--- src/rtl/arb_pkg.sv ---
// Shared encodings for the memory arbiter: FSM states, port indices and
// the default abort timeout.
package arb_pkg;

    typedef enum logic [1:0] {
        IDLE = 2'd0,
        WAIT = 2'd1,
        RESP = 2'd2
    } arb_state_t;

    localparam int PORT_I          = 0;
    localparam int PORT_D          = 1;
    localparam int DEFAULT_TIMEOUT = 16;

endpackage

--- src/rtl/rr_arb2.sv ---
// Combinational 2-way round-robin pick. On a tie the port that did not win
// last time gets the grant; last = 1 means D won most recently.
module rr_arb2
    import arb_pkg::*;
(
    input  logic       i_req,
    input  logic       d_req,
    input  logic       last,
    output logic [1:0] gnt
);

    always_comb begin
        gnt = 2'b00;
        if (i_req && d_req) begin
            gnt[PORT_I] = last;
            gnt[PORT_D] = ~last;
        end else begin
            gnt[PORT_I] = i_req;
            gnt[PORT_D] = d_req;
        end
    end

endmodule

--- src/rtl/mem_arbiter.sv ---
// Round-robin arbiter sharing one single-port memory between an instruction
// fetch port (I) and a data port (D). Optional macro: ARB_TIMEOUT_EN.
module mem_arbiter
    import arb_pkg::*;
#(
    parameter int ADDR_W  = 32,
    parameter int DATA_W  = 32,
    parameter int TIMEOUT = DEFAULT_TIMEOUT
) (
    input  logic              clk,
    input  logic              rst,
    input  logic              i_req,
    input  logic [ADDR_W-1:0] i_addr,
    output logic              i_done,
    input  logic              d_req,
    input  logic              d_we,
    input  logic [ADDR_W-1:0] d_addr,
    input  logic [DATA_W-1:0] d_wdata,
    output logic              d_done,
    output logic [DATA_W-1:0] rdata,
    output logic [1:0]        gnt,
    output logic              err,
    output logic              mem_req,
    output logic              mem_we,
    output logic [ADDR_W-1:0] mem_addr,
    output logic [DATA_W-1:0] mem_wdata,
    input  logic              mem_ack,
    input  logic [DATA_W-1:0] mem_rdata
);

    arb_state_t        state, state_n;
    logic              last, last_n;
    logic [1:0]        pick;
    logic [1:0]        gnt_n;
    logic              mem_req_n, mem_we_n;
    logic [ADDR_W-1:0] mem_addr_n;
    logic [DATA_W-1:0] mem_wdata_n, rdata_n;
    logic              i_done_n, d_done_n, err_n;

`ifdef ARB_TIMEOUT_EN
    localparam int CNT_W = $clog2(TIMEOUT + 1);
    logic [CNT_W-1:0] cnt, cnt_n;
`endif

    rr_arb2 u_pick (
        .i_req (i_req),
        .d_req (d_req),
        .last  (last),
        .gnt   (pick)
    );

    always_comb begin
        state_n     = state;
        last_n      = last;
        gnt_n       = gnt;
        mem_req_n   = mem_req;
        mem_we_n    = mem_we;
        mem_addr_n  = mem_addr;
        mem_wdata_n = mem_wdata;
        rdata_n     = rdata;
        i_done_n    = 1'b0;
        d_done_n    = 1'b0;
        err_n       = 1'b0;
`ifdef ARB_TIMEOUT_EN
        cnt_n       = cnt;
`endif
        case (state)
            IDLE: begin
                if (|pick) begin
                    gnt_n       = pick;
                    mem_req_n   = 1'b1;
                    mem_we_n    = pick[PORT_D] & d_we;
                    mem_addr_n  = pick[PORT_D] ? d_addr : i_addr;
                    mem_wdata_n = pick[PORT_D] ? d_wdata : '0;
                    state_n     = WAIT;
`ifdef ARB_TIMEOUT_EN
                    cnt_n       = '0;
`endif
                end
            end
            WAIT: begin
                // Ack wins over a timeout landing in the same cycle.
                if (mem_ack) begin
                    rdata_n   = mem_we ? '0 : mem_rdata;
                    mem_req_n = 1'b0;
                    i_done_n  = gnt[PORT_I];
                    d_done_n  = gnt[PORT_D];
                    last_n    = gnt[PORT_D];
                    state_n   = RESP;
                end
`ifdef ARB_TIMEOUT_EN
                else if (cnt == CNT_W'(TIMEOUT - 1)) begin
                    rdata_n   = '0;
                    mem_req_n = 1'b0;
                    i_done_n  = gnt[PORT_I];
                    d_done_n  = gnt[PORT_D];
                    err_n     = 1'b1;
                    last_n    = gnt[PORT_D];
                    state_n   = RESP;
                end else begin
                    cnt_n = cnt + 1'b1;
                end
`endif
            end
            RESP: begin
                gnt_n   = 2'b00;
                state_n = IDLE;
            end
            default: begin
                gnt_n     = 2'b00;
                mem_req_n = 1'b0;
                state_n   = IDLE;
            end
        endcase
    end

    always_ff @(posedge clk) begin
        if (rst) begin
            state     <= IDLE;
            last      <= 1'b1;
            gnt       <= 2'b00;
            mem_req   <= 1'b0;
            mem_we    <= 1'b0;
            mem_addr  <= '0;
            mem_wdata <= '0;
            rdata     <= '0;
            i_done    <= 1'b0;
            d_done    <= 1'b0;
            err       <= 1'b0;
`ifdef ARB_TIMEOUT_EN
            cnt       <= '0;
`endif
        end else begin
            state     <= state_n;
            last      <= last_n;
            gnt       <= gnt_n;
            mem_req   <= mem_req_n;
            mem_we    <= mem_we_n;
            mem_addr  <= mem_addr_n;
            mem_wdata <= mem_wdata_n;
            rdata     <= rdata_n;
            i_done    <= i_done_n;
            d_done    <= d_done_n;
            err       <= err_n;
`ifdef ARB_TIMEOUT_EN
            cnt       <= cnt_n;
`endif
        end
    end

endmodule

--- config.mk ---
export PLATFORM = ihp-sg13g2
export DESIGN_NAME = mem_arbiter
export DESIGN_NICKNAME = d
export VERILOG_FILES = /design/src/rtl/arb_pkg.sv /design/src/rtl/rr_arb2.sv /design/src/rtl/mem_arbiter.sv
export SDC_FILE = /design/constraint.sdc
export NUM_CORES = 1
export LEC_CHECK = 0
export BUFFER_PORTS_ARGS = -buffer_cell sg13g2_buf_2
export CAP_MARGIN = 30
export CORE_MARGIN = 20
export CORE_UTILIZATION = 54
export CTS_CLUSTER_SIZE = 5
export DETAILED_ROUTE_END_ITERATION = 12
export PLACE_DENSITY = 0.88
export SYNTH_ARGS = -nofsm -noshare
export SYNTH_HDL_FRONTEND = slang
export SYNTH_SLANG_ARGS = --single-unit
export TNS_END_PERCENT = 30
--- constraint.sdc ---
create_clock -name clk -period 2.3 [get_ports clk]
set_input_delay 0.23 -clock clk [delete_from_list [all_inputs] [get_ports clk]]
set_output_delay 0.23 -clock clk [all_outputs]
set_load 0.1 [all_outputs]
==> results.md, run 1 <==
- Status: complete, but fails checks
- Failing checks: fanout limit
- Max_slew headroom: 0.905
- Vias in the first global route: ~5600
- Maximum clock rate: 694 MHz
- R2r worst-path depth: 6
- Final Instance Area: between 10000 and 15000 µm²
- First-pass GRT wire length: 39000 µm
- Multi-input combinational cell area: 3480 µm²
- Avg WL per Cell: 27.7 µm
- Mapped Area: 9910 µm²
- Die Wd: between 150 and 200 µm
- Worst EP arrival: 1.62 ns
- # DRC: 0
- # resized after CTS: 0
- Ys Warns: 1
- Setup TNS: 0 ns
- H-tree depth: 4
- Sw Share: 0.262
- Largest net degree at the start of global routing: 17
- Ports: 237
- Worst-path clk slew: 0.04 ns
- Clock sinks: 105
- Startpoint types: flip-flop
- PD cells: about 350 nW/µm²
- Antenna violations before repair: 0
- Root Driver: buf_4
- Total congestion overflow: 0
- Number of synthesized register bits: 105
- DR pass1 iterations: 5
- Hold Fails Final Rpt: 0
- Logic pwr share: 0.203
- Cells after synthesis: ~570
- Worst Clk Skew: 0.00505 ns
- Area delta synth->final: 31.2%
- Sequential group share of total power: 0.580
- Hold path depth: 3
- Pins Over Slew Limit: 0
- Post-CTS Setup Bufs: 0
- Mapped Avg Cell Area: around 18 µm²
- FF-to-FF End: mem_addr[23]
- Global-route usage over all layers: 0.111
- Row cnt: 35
- Measured slew at the worst slew-check pin: 0.237 ns
- Area share of the largest cell type after synthesis: 0.519
- R2R Path Start: state[0]
- Vias per cell: between 5 and 6
- Die Y: roughly 180 µm
- Via count: between 5000 and 6000
- Most frequent cells in the layout: 237 x buf_2, 105 x dfrbpq_1, 105 x tiehi
- Nets: about 1100
- Placed Area: 12600 µm²
- Seq/Total Area, Yosys: 0.519
- Port buffer count: 235
- Sequential Area: approximately 5000 µm²
- Area contributors post-synth: dfrbpq_1 52%, a221oi_1 9.4%, o21ai_1 6.1%
- Final count of negative-setup-slack endpoints: 0
- Net Switching: 0.00120 W
- First DRT Iteration DRCs: 449
- # diodes: 0
- Crit share post-route: 0.626
- Core area: between 15000 and 20000 µm²
- Class of the worst hold path: primary input to flip-flop
- Starting Density: 0.556
- Min-Delay Endpoint: mem_addr[22]
- Share of post-route cells with drive strength above 1: 0.276
- Clock share of power: 0.217
- Required time of the critical path: between 2 and 2.5 ns
- RSZ-0062 raised after global routing: no
- R2R Setup Slk: 0.86 ns
- Well-Tap Cells: 0
- TritonCTS clock tree: done
- Hold_buf cts: 0
- Die Area: 30800 µm²
- Post-Route WL: 26200 µm
- Final min period: 1.44 ns
- RePlAce Congestion: roughly 0.62
- Post-synth top area cell: dfrbpq_1
- CTS Buf Count: 17
- Crit Path Class: flip-flop to flip-flop
- Post-DP HPWL: ~22000 µm
- Hold path start: i_addr[22]
- Clock Latency Late Sink: 0.34 ns
- FILL cells: 842
- Peak supply drop: 4.08 mV
- Max Root-Sink Buffers: 2
- Final ANT Viol Nets: 0
- P_int: 0.00338 W
- Max-cap viol count: 0
- Lkg Pwr: 378 nW
- Commonest non-fill, non-tap cell in the layout: buf_2
- Crit-path max FO: 8
- CP Capture Type: flip-flop
- Max-fanout violation count: 1
- Synth unique cells: 28
==> worst max-delay path: stages, from the launching register on <==
cell and delay [ns]:
dfrbpq_1 0.26, or2_1 0.22, buf_1 0.20, buf_1 0.16, buf_1 0.19, a221oi_1 0.08
a221oi_1 0.18
==> how the worst max path moves through the flow <==
| stage | startpoint | to | slack (ns) |
|---|---|---|---|
| finish | state[0] | mem_addr[23] | 0.86 |
| global route | state[0] | mem_wdata[3] | 0.75 |
| CTS | state[0] | mem_wdata[8] | 0.87 |
| detailed placement | d_req | mem_addr[23] | 0.82 |
| global placement | mem_ack | rdata[6] | 0.92 |
| floorplan | mem_we | rdata[0] | 1.21 |
==> per-layer routing <==
layer	up-vias	routed length [µm]	GRT usage
Metal2	2575	14400	0.301
Metal1	2794	-	-
Metal3	221	10700	0.159
Metal5	-	13	0
Metal4	4	1150	0.00132
==> flip-flops by register name, summed over array words and instances, names as in the netlist <==
signal,flops
d_done,1
gnt,2
i_done,1
last,1
mem_addr,32
mem_req,1
mem_wdata,32
mem_we,1
rdata,32
state,2
==> cells in the mapped netlist <==
master and n:
a21o_1 32, dfrbpq_1 105, or3_1 1, inv_2 2
nand3_1 1, nor3_1 2, nand2_1 1, a221oi_1 64
tielo 1, and2_1 35, tiehi 1, buf_8 14
nor2_1 1, nand2_2 1, nand2b_2 1, nand4_1 33
mux2_1 1, or2_1 3, buf_2 28, buf_1 21
nor2_2 2, a21oi_1 37, inv_1 65, nor4_1 32
nand3b_1 1, nor2b_2 1, o21ai_1 67, buf_4 12
==> power by group through the flow <==
stage                     logic [W]  clock network, W  registers (W)
after floorplan            0.000328                 0        0.00307
after global placement     0.000901                 0        0.00268
after detailed placement   0.000921                 0        0.00269
after CTS                  0.000923           0.00101        0.00266
after global routing       0.000982           0.00108        0.00267
final                      0.000932          0.000996        0.00266
==> logic make-up (layout without fill, tap and decap cells) <==
kind of cell | count (synthesis) | in the layout | synth area share
buffers and inverters | 142 | 420 | 0.129
and+or+nand+nor | 115 | 115 | 0.119
other | 2 | 106 | 0.00146
muxes | 1 | 1 | 0.00183
AOI/OAI and AO/OA | 200 | 200 | 0.230
DFF | 105 | 105 | 0.519
==> through the flow <==
stage                util  total power (W)  cells  hold WS [ns]  setup WS [ns]
CTS                 0.729          0.00460    947        0.0648          0.875
floorplan               -          0.00340    669         0.344           1.21
detailed placement  0.705          0.00361    923         0.290          0.822
finish              0.729          0.00459    947        0.0783          0.860
global route        0.729          0.00473    947        0.0576          0.747
global placement    0.705          0.00358    923         0.275          0.920
==> final cells by class <==
type                       instances  share of cell area
clock inverter                     7             0.00293
multi-input combinational        316               0.267
sequential                       105               0.396
tie                              106              0.0592
inverter                          67              0.0283
clock buffer                      17              0.0301
timing repair buffer             329               0.217
Note: power is estimated with default switching activity, not from simulation.
==> run 2: changes to the inputs <==
Settings changed: CORE_UTILIZATION 54 to 46, PLACE_DENSITY 0.88 to 0.8.
Clock period 2.3 ns to 1.2 ns, I/O delays scaled along.
==> run 2 against run 1 <==
Net effect: the run still ends with fanout limit unresolved; cell area is 8.0% higher; combinational power rose by 100%; register-to-register slack got worse by 0.77 ns; power grew 120%; clock-buffer cell count unchanged; core utilization is 6.1 points lower; hold slack worse by 0.064 ns; worst setup slack worse by 0.77 ns; die area increased by 13%; largest power group unchanged.
==> results.md, run 2 (synthesis gave the netlist of run 1 again) <==
- Status: complete, but fails checks
- Failing checks: fanout limit
- Area delta synth->final: 41.6%
- Share of post-route cells with drive strength above 1: 0.289 (+0.0134)
- Vias in the first global route: 5693 (+2.1%)
- Sw Share: 0.245 (-0.0169)
- Antenna violations before repair: 0 (unchanged)
- Worst Clk Skew: 0.00566 ns (+0.000608 ns)
- Final Total Pwr: 0.0100 W (+120%)
- Crit Path Class: flip-flop to flip-flop
- Final ANT Viol Nets: 0 (unchanged)
- Hold Fails Final Rpt: 0 (unchanged)
- Max_slew headroom: 0.906 (+0.00109)
- CTS Buf Count: 17 (unchanged)
- Starting Density: 0.471 (-0.0841)
- Global-route usage over all layers: 0.101 (-0.0103)
- Net Switching: 0.00246 W (+100%)
- Crit-path max FO: 7 (-1)
- Avg WL per Cell: 27.1 µm (-2.3%)
- P_int: 0.00757 W (+120%)
- Port buffer count: 235 (unchanged)
- H-tree depth: 4 (unchanged)
- Clock sinks: 105 (unchanged)
- Placed Area: 12900 µm² (+2.2%)
- Post-Route WL: 26900 µm (+2.5%)
- Lkg Pwr: 530 nW (+40%)
- Final count of negative-setup-slack endpoints: 0 (unchanged)
- Largest regs: mem_addr x32, mem_wdata x32, rdata x32
- Largest net degree at the start of global routing: 17 (unchanged)
- CP peak stage delay: 0.23 ns (-0.03 ns)
- Max-cap viol count: 0 (unchanged)
- Final Instance Area: 14000 µm² (+8.0%)
- CP Capture Type: flip-flop
- Max Root-Sink Buffers: 2 (unchanged)
- Most frequent cells in the layout: 256 x buf_2, 105 x dfrbpq_1, 105 x tiehi
- TritonCTS clock tree: done
- Die Area: 34900 µm² (+13%)
- Crit share post-route: 0.926 (+0.300)
- Class of the worst hold path: primary input to flip-flop
- # DRC: 0 (unchanged)
- Clock share of power: 0.304 (+0.087)
- PD cells: 714 nW/µm² (+100%)
- Peak supply drop: 16.6 mV (+310%)
- Ports: 237 (unchanged)
- Vias per cell: 5.63 (-4.7%)
- Post-DP HPWL: 21700 µm (-1.4%)
- Measured slew at the worst slew-check pin: 0.235 ns (-0.00273 ns)
- RePlAce Congestion: 0.575 (-7.2%)
- # diodes: 0 (unchanged)
- Worst-path clk slew: 0.03 ns (about the same)
- Nets: 1122 (+4.3%)
- Root Driver: buf_8
- Startpoint types: flip-flop
- DR pass1 iterations: 5 (unchanged)
- Row cnt: 38 (+8.6%)
- Core area: 21000 µm² (+18%)
- First-pass GRT wire length: 39300 µm (+0.91%)
- Final min period: 1.11 ns (-0.328 ns)
- Die Wd: 187 µm (+6.4%)
- Max-fanout violation count: 1 (unchanged)
- Logic pwr share: 0.187 (-0.016)
- Total congestion overflow: 0 (unchanged)
- Commonest non-fill, non-tap cell in the layout: buf_2
- First DRT Iteration DRCs: 438 (-2.4%)
- Clock Latency Late Sink: 0.29 ns (-0.05 ns)
- Max stage delay cell, worst path: dfrbpq_1
- Crit-path cells: nand3b_1, buf_1, nor2b_2, buf_8, buf_2, a21o_1
- Via count: 5591 (-0.054%)
- Pins Over Slew Limit: 0 (unchanged)
- Die Y: 187 µm (+6.4%)
- Sequential group share of total power: 0.509 (-0.071)
- Worst EP arrival: 1.28 ns (-0.34 ns)
- Maximum clock rate: 900 MHz (+30%)
- Min Hold Slack: 0.0141 ns (-0.0641 ns)
- Well-Tap Cells: 0 (unchanged)
- FILL cells: 1060 (+26%)
- Required time of the critical path: 1.37 ns (-1.11 ns)
==> run 2: cell count changes in the layout (fill, tap and decap cells not counted) <==
cell / change
dlygate4sd3_1: +23
buf_1: -2
buf_16: +16
buf_8: -10
nor4_2: +1
buf_2: +19
nor4_1: -1
==> run 2: layout make-up <==
class,instances,area (µm²),share of cell area
tie cells,106,769,0.0548
repair buffers,375,3480,0.248
inverters,67,368,0.0262
flip-flops and latches,105,5140,0.366
clock buffers,17,749,0.0534
clock inverters,7,38.1,0.00271
multi-input cells,316,3490,0.248
==> run 2: path summary, 6_finish.rpt <==
path / from / to / slack, ns / cells past startpoint
min: i_addr[29] / mem_addr[29] / 0.01 / 3
max reg2reg: state[1] / rdata[16] / 0.09 / 6
min reg2reg: mem_addr[29] / mem_addr[29] / 0.30 / 2
max: state[1] / rdata[16] / 0.09 / 6
==> run 2: power by group through the flow <==
stage / logic [W] / registers [W] / clock network, W
4_1_cts: 0.00187 / 0.00510 / 0.00311
6_report: 0.00188 / 0.00510 / 0.00305
3_3_place_gp: 0.00180 / 0.00514 / 0
5_1_grt: 0.00199 / 0.00512 / 0.00324
3_5_place_dp: 0.00182 / 0.00515 / 0
2_1_floorplan: 0.000628 / 0.00588 / 0
==> run 2: metal layers <==
layer	track usage	wire, µm
Metal4	0.00587	1420
Metal3	0.147	11200
Metal2	0.264	14300
Metal5	0	9
==> run 2: worst max-delay path: cells and delay by family (launching register included) <==
family | cells | cell delay [ns]
buffers and inverters | 3 | 0.32
and+or+nand+nor | 2 | 0.32
AOI/OAI and AO/OA | 1 | 0.12
DFF | 1 | 0.23
==> run 2: repair_timing <==
item / 4_1_cts / 5_1_grt
hold buffers: 21 / 2
setup endpoints to repair: 0 / 7
gates resized for setup: 0 / 2
setup buffers: 0 / 1
hold endpoints to repair: 21 / 2
==> run 2: through the flow <==
step,utilization,TNS [ns],std cells,setup slack [ns]
floorplan,-,0,669,0.113
global placement,0.611,0,944,0.148
detailed placement,0.611,0,945,0.0901
CTS,0.665,0,990,0.0592
global route,0.668,-0.000728,993,-0.000728
finish,0.668,0,993,0.0885
==> run 3: changes to the inputs <==
Settings changed: CELL_PAD_IN_SITES_DETAIL_PLACEMENT set to 1, CELL_PAD_IN_SITES_GLOBAL_PLACEMENT set to 1, CORE_UTILIZATION 46 to 35, PLACE_DENSITY 0.8 to 0.79.
==> run 3 against run 2 <==
Net effect: flip-flop and latch count stayed put; critical path depth is 1 higher; sequential share of layout area is 1.2 points lower; critical path type unchanged; largest power group unchanged; critical endpoint is now mem_wdata[18]; combinational power is 6% higher; clock-buffer cell count stayed put; the flow still finishes with violations (fanout limit).
==> results.md, run 3 (synthesis gave the netlist of run 1 again) <==
- # diodes: 0 (unchanged)
- Maximum clock rate: 897 MHz (-0.31%)
- Max_slew headroom: 0.904 (-0.00262)
- Root Driver: buf_8
- Commonest non-fill, non-tap cell in the layout: buf_2
- Lkg Pwr: 802 nW (+51%)
- Worst-path clk slew: 0.03 ns (about the same)
- Final ANT Viol Nets: 0 (unchanged)
- Setup TNS: 0 ns (unchanged)
- Final count of negative-setup-slack endpoints: 0 (unchanged)
- Measured slew at the worst slew-check pin: 0.241 ns (+0.00658 ns)
- Max Root-Sink Buffers: 2 (unchanged)
- Die Wd: 208 µm (+12%)
- Post-Route WL: 30100 µm (+12%)
- Final min period: 1.12 ns (+0.00345 ns)
- Antenna violations before repair: 0 (unchanged)
- Share of post-route cells with drive strength above 1: 0.286 (-0.00289)
- Clock sinks: 105 (unchanged)
- First DRT Iteration DRCs: 304 (-31%)
- Ports: 237 (unchanged)
- Vias per cell: 5.53 (-1.7%)
- PD cells: 699 nW/µm² (-2.2%)
- Nets: 1146 (+2.1%)
- Post-DP HPWL: 24200 µm (+11%)
- Class of the worst hold path: primary input to flip-flop
- Core area: 27300 µm² (+30%)
- Crit share post-route: 0.929 (+0.00288)
- Via count: 5628 (+0.66%)
- RSZ-0062 raised after global routing: no
- Peak supply drop: 14.4 mV (-13%)
- H-tree depth: 4 (unchanged)
- Startpoint types: flip-flop
- Crit-path max FO: 7 (unchanged)
- Port buffer count: 235 (unchanged)
- Total congestion overflow: 0 (unchanged)
- Max stage delay cell, worst path: dfrbpq_1
- Largest regs: mem_addr x32, mem_wdata x32, rdata x32
- # DRC: 0 (unchanged)
- Global-route usage over all layers: 0.0922 (-0.00846)
- Post-CTS Setup Bufs: 0 (unchanged)
- Die Area: 43400 µm² (+24%)
- Crit Path Class: flip-flop to flip-flop
- Die Y: 208 µm (+12%)
- DR pass1 iterations: 4 (-1)
- Hold Fails Final Rpt: 0 (unchanged)
- FILL cells: 1892 (+78%)
- Row cnt: 43 (+13%)
- TritonCTS clock tree: done
- CP peak stage delay: 0.18 ns (-0.05 ns)
- CTS Buf Count: 17 (unchanged)
- Vias in the first global route: 6111 (+7.3%)
- Starting Density: 0.363 (-0.108)
- Worst Clk Skew: 0.00356 ns (-0.00210 ns)
- Worst EP arrival: 1.29 ns (about the same)
- Max-cap viol count: 0 (unchanged)
- Max-fanout violation count: 1 (unchanged)
- CP Capture Type: flip-flop
- Largest net degree at the start of global routing: 17 (unchanged)
- Avg WL per Cell: 29.6 µm (+9.3%)
- Final Total Pwr: 0.0101 W (+1.0%)
- Failing checks: fanout limit
- Crit-path cells: buf_1, or2_1, buf_8, buf_8, buf_1, o21ai_1, a21oi_1
- First-pass GRT wire length: 44600 µm (+13%)
- Well-Tap Cells: 0 (unchanged)
- RePlAce Congestion: 0.563 (-2.0%)
- Area delta synth->final: 46.3%
- Required time of the critical path: 1.37 ns (about the same)
- Pins Over Slew Limit: 0 (unchanged)
- Most frequent cells in the layout: 255 x buf_2, 105 x dfrbpq_1, 105 x tiehi
- Clock Latency Late Sink: 0.30 ns (about the same)
- Status: complete, but fails checks
run 3: cell types whose count changed in the layout (fill, tap and decap cells not counted), sizes merged:
| cell | delta |
|---|---|
| dlygate4sd3 | +24 |
run 3: metrics by stage:
stage          instances  area [µm²]   util  setup slack (ns)  hold slack, ns
2_1_floorplan        669       10700      -             0.113           0.234
5_1_grt             1017       14500  0.531           0.00416         0.00161
4_1_cts             1016       14500  0.531            0.0887         0.00138
3_3_place_gp         946       13000  0.474             0.117           0.289
3_5_place_dp         946       13000  0.474            0.0973           0.291
6_report            1017       14500  0.531            0.0850          0.0152
run 3: layout make-up:
class / instances / area (µm²) / share of cell area
inverters: 67 / 368 / 0.0254
flip-flops and latches: 105 / 5140 / 0.355
tie cells: 106 / 769 / 0.0530
clock inverters: 7 / 38.1 / 0.00263
multi-input cells: 316 / 3480 / 0.240
clock buffers: 17 / 749 / 0.0517
repair buffers: 399 / 3960 / 0.273
run 3: worst max-delay path, delay by kind of cell (launching register included):
family / cells / cell delay (ns)
buffers and inverters: 4 / 0.43
AO/OA/AOI/OAI: 2 / 0.21
flip-flops: 1 / 0.18
AND/OR/NAND/NOR: 1 / 0.17
run 3: timing repair:
action	CTS	global route
endpoints found under the hold margin	46	1
endpoints found under the setup margin	0	1
hold buffers	46	1
resized for setup	0	1
run 3: path summary, 6_finish.rpt:
kind | startpoint | to | slack (ns) | cells after the start
setup reg to reg | state[0] | mem_wdata[18] | 0.08 | 7
hold reg to reg | mem_wdata[0] | mem_wdata[0] | 0.30 | 2
setup / recovery | state[0] | mem_wdata[18] | 0.08 | 7
hold / removal | i_addr[21] | mem_addr[21] | 0.02 | 3
run 3: routing by layer:
layer | vias up | global-route usage | wire length [µm]
Metal1 | 2938 | - | -
Metal2 | 2582 | 0.246 | 16900
Metal3 | 108 | 0.134 | 12400
Metal4 | 0 | 0.000620 | 836
Metal5 | - | 0 | 0
run 3: power by group:
group,switching (W),internal [W],total (W)
clock network,0.00103,0.00201,0.00304
registers,0.0000807,0.00502,0.00510
logic,0.00139,0.000599,0.00199
total,0.00250,0.00763,0.0101
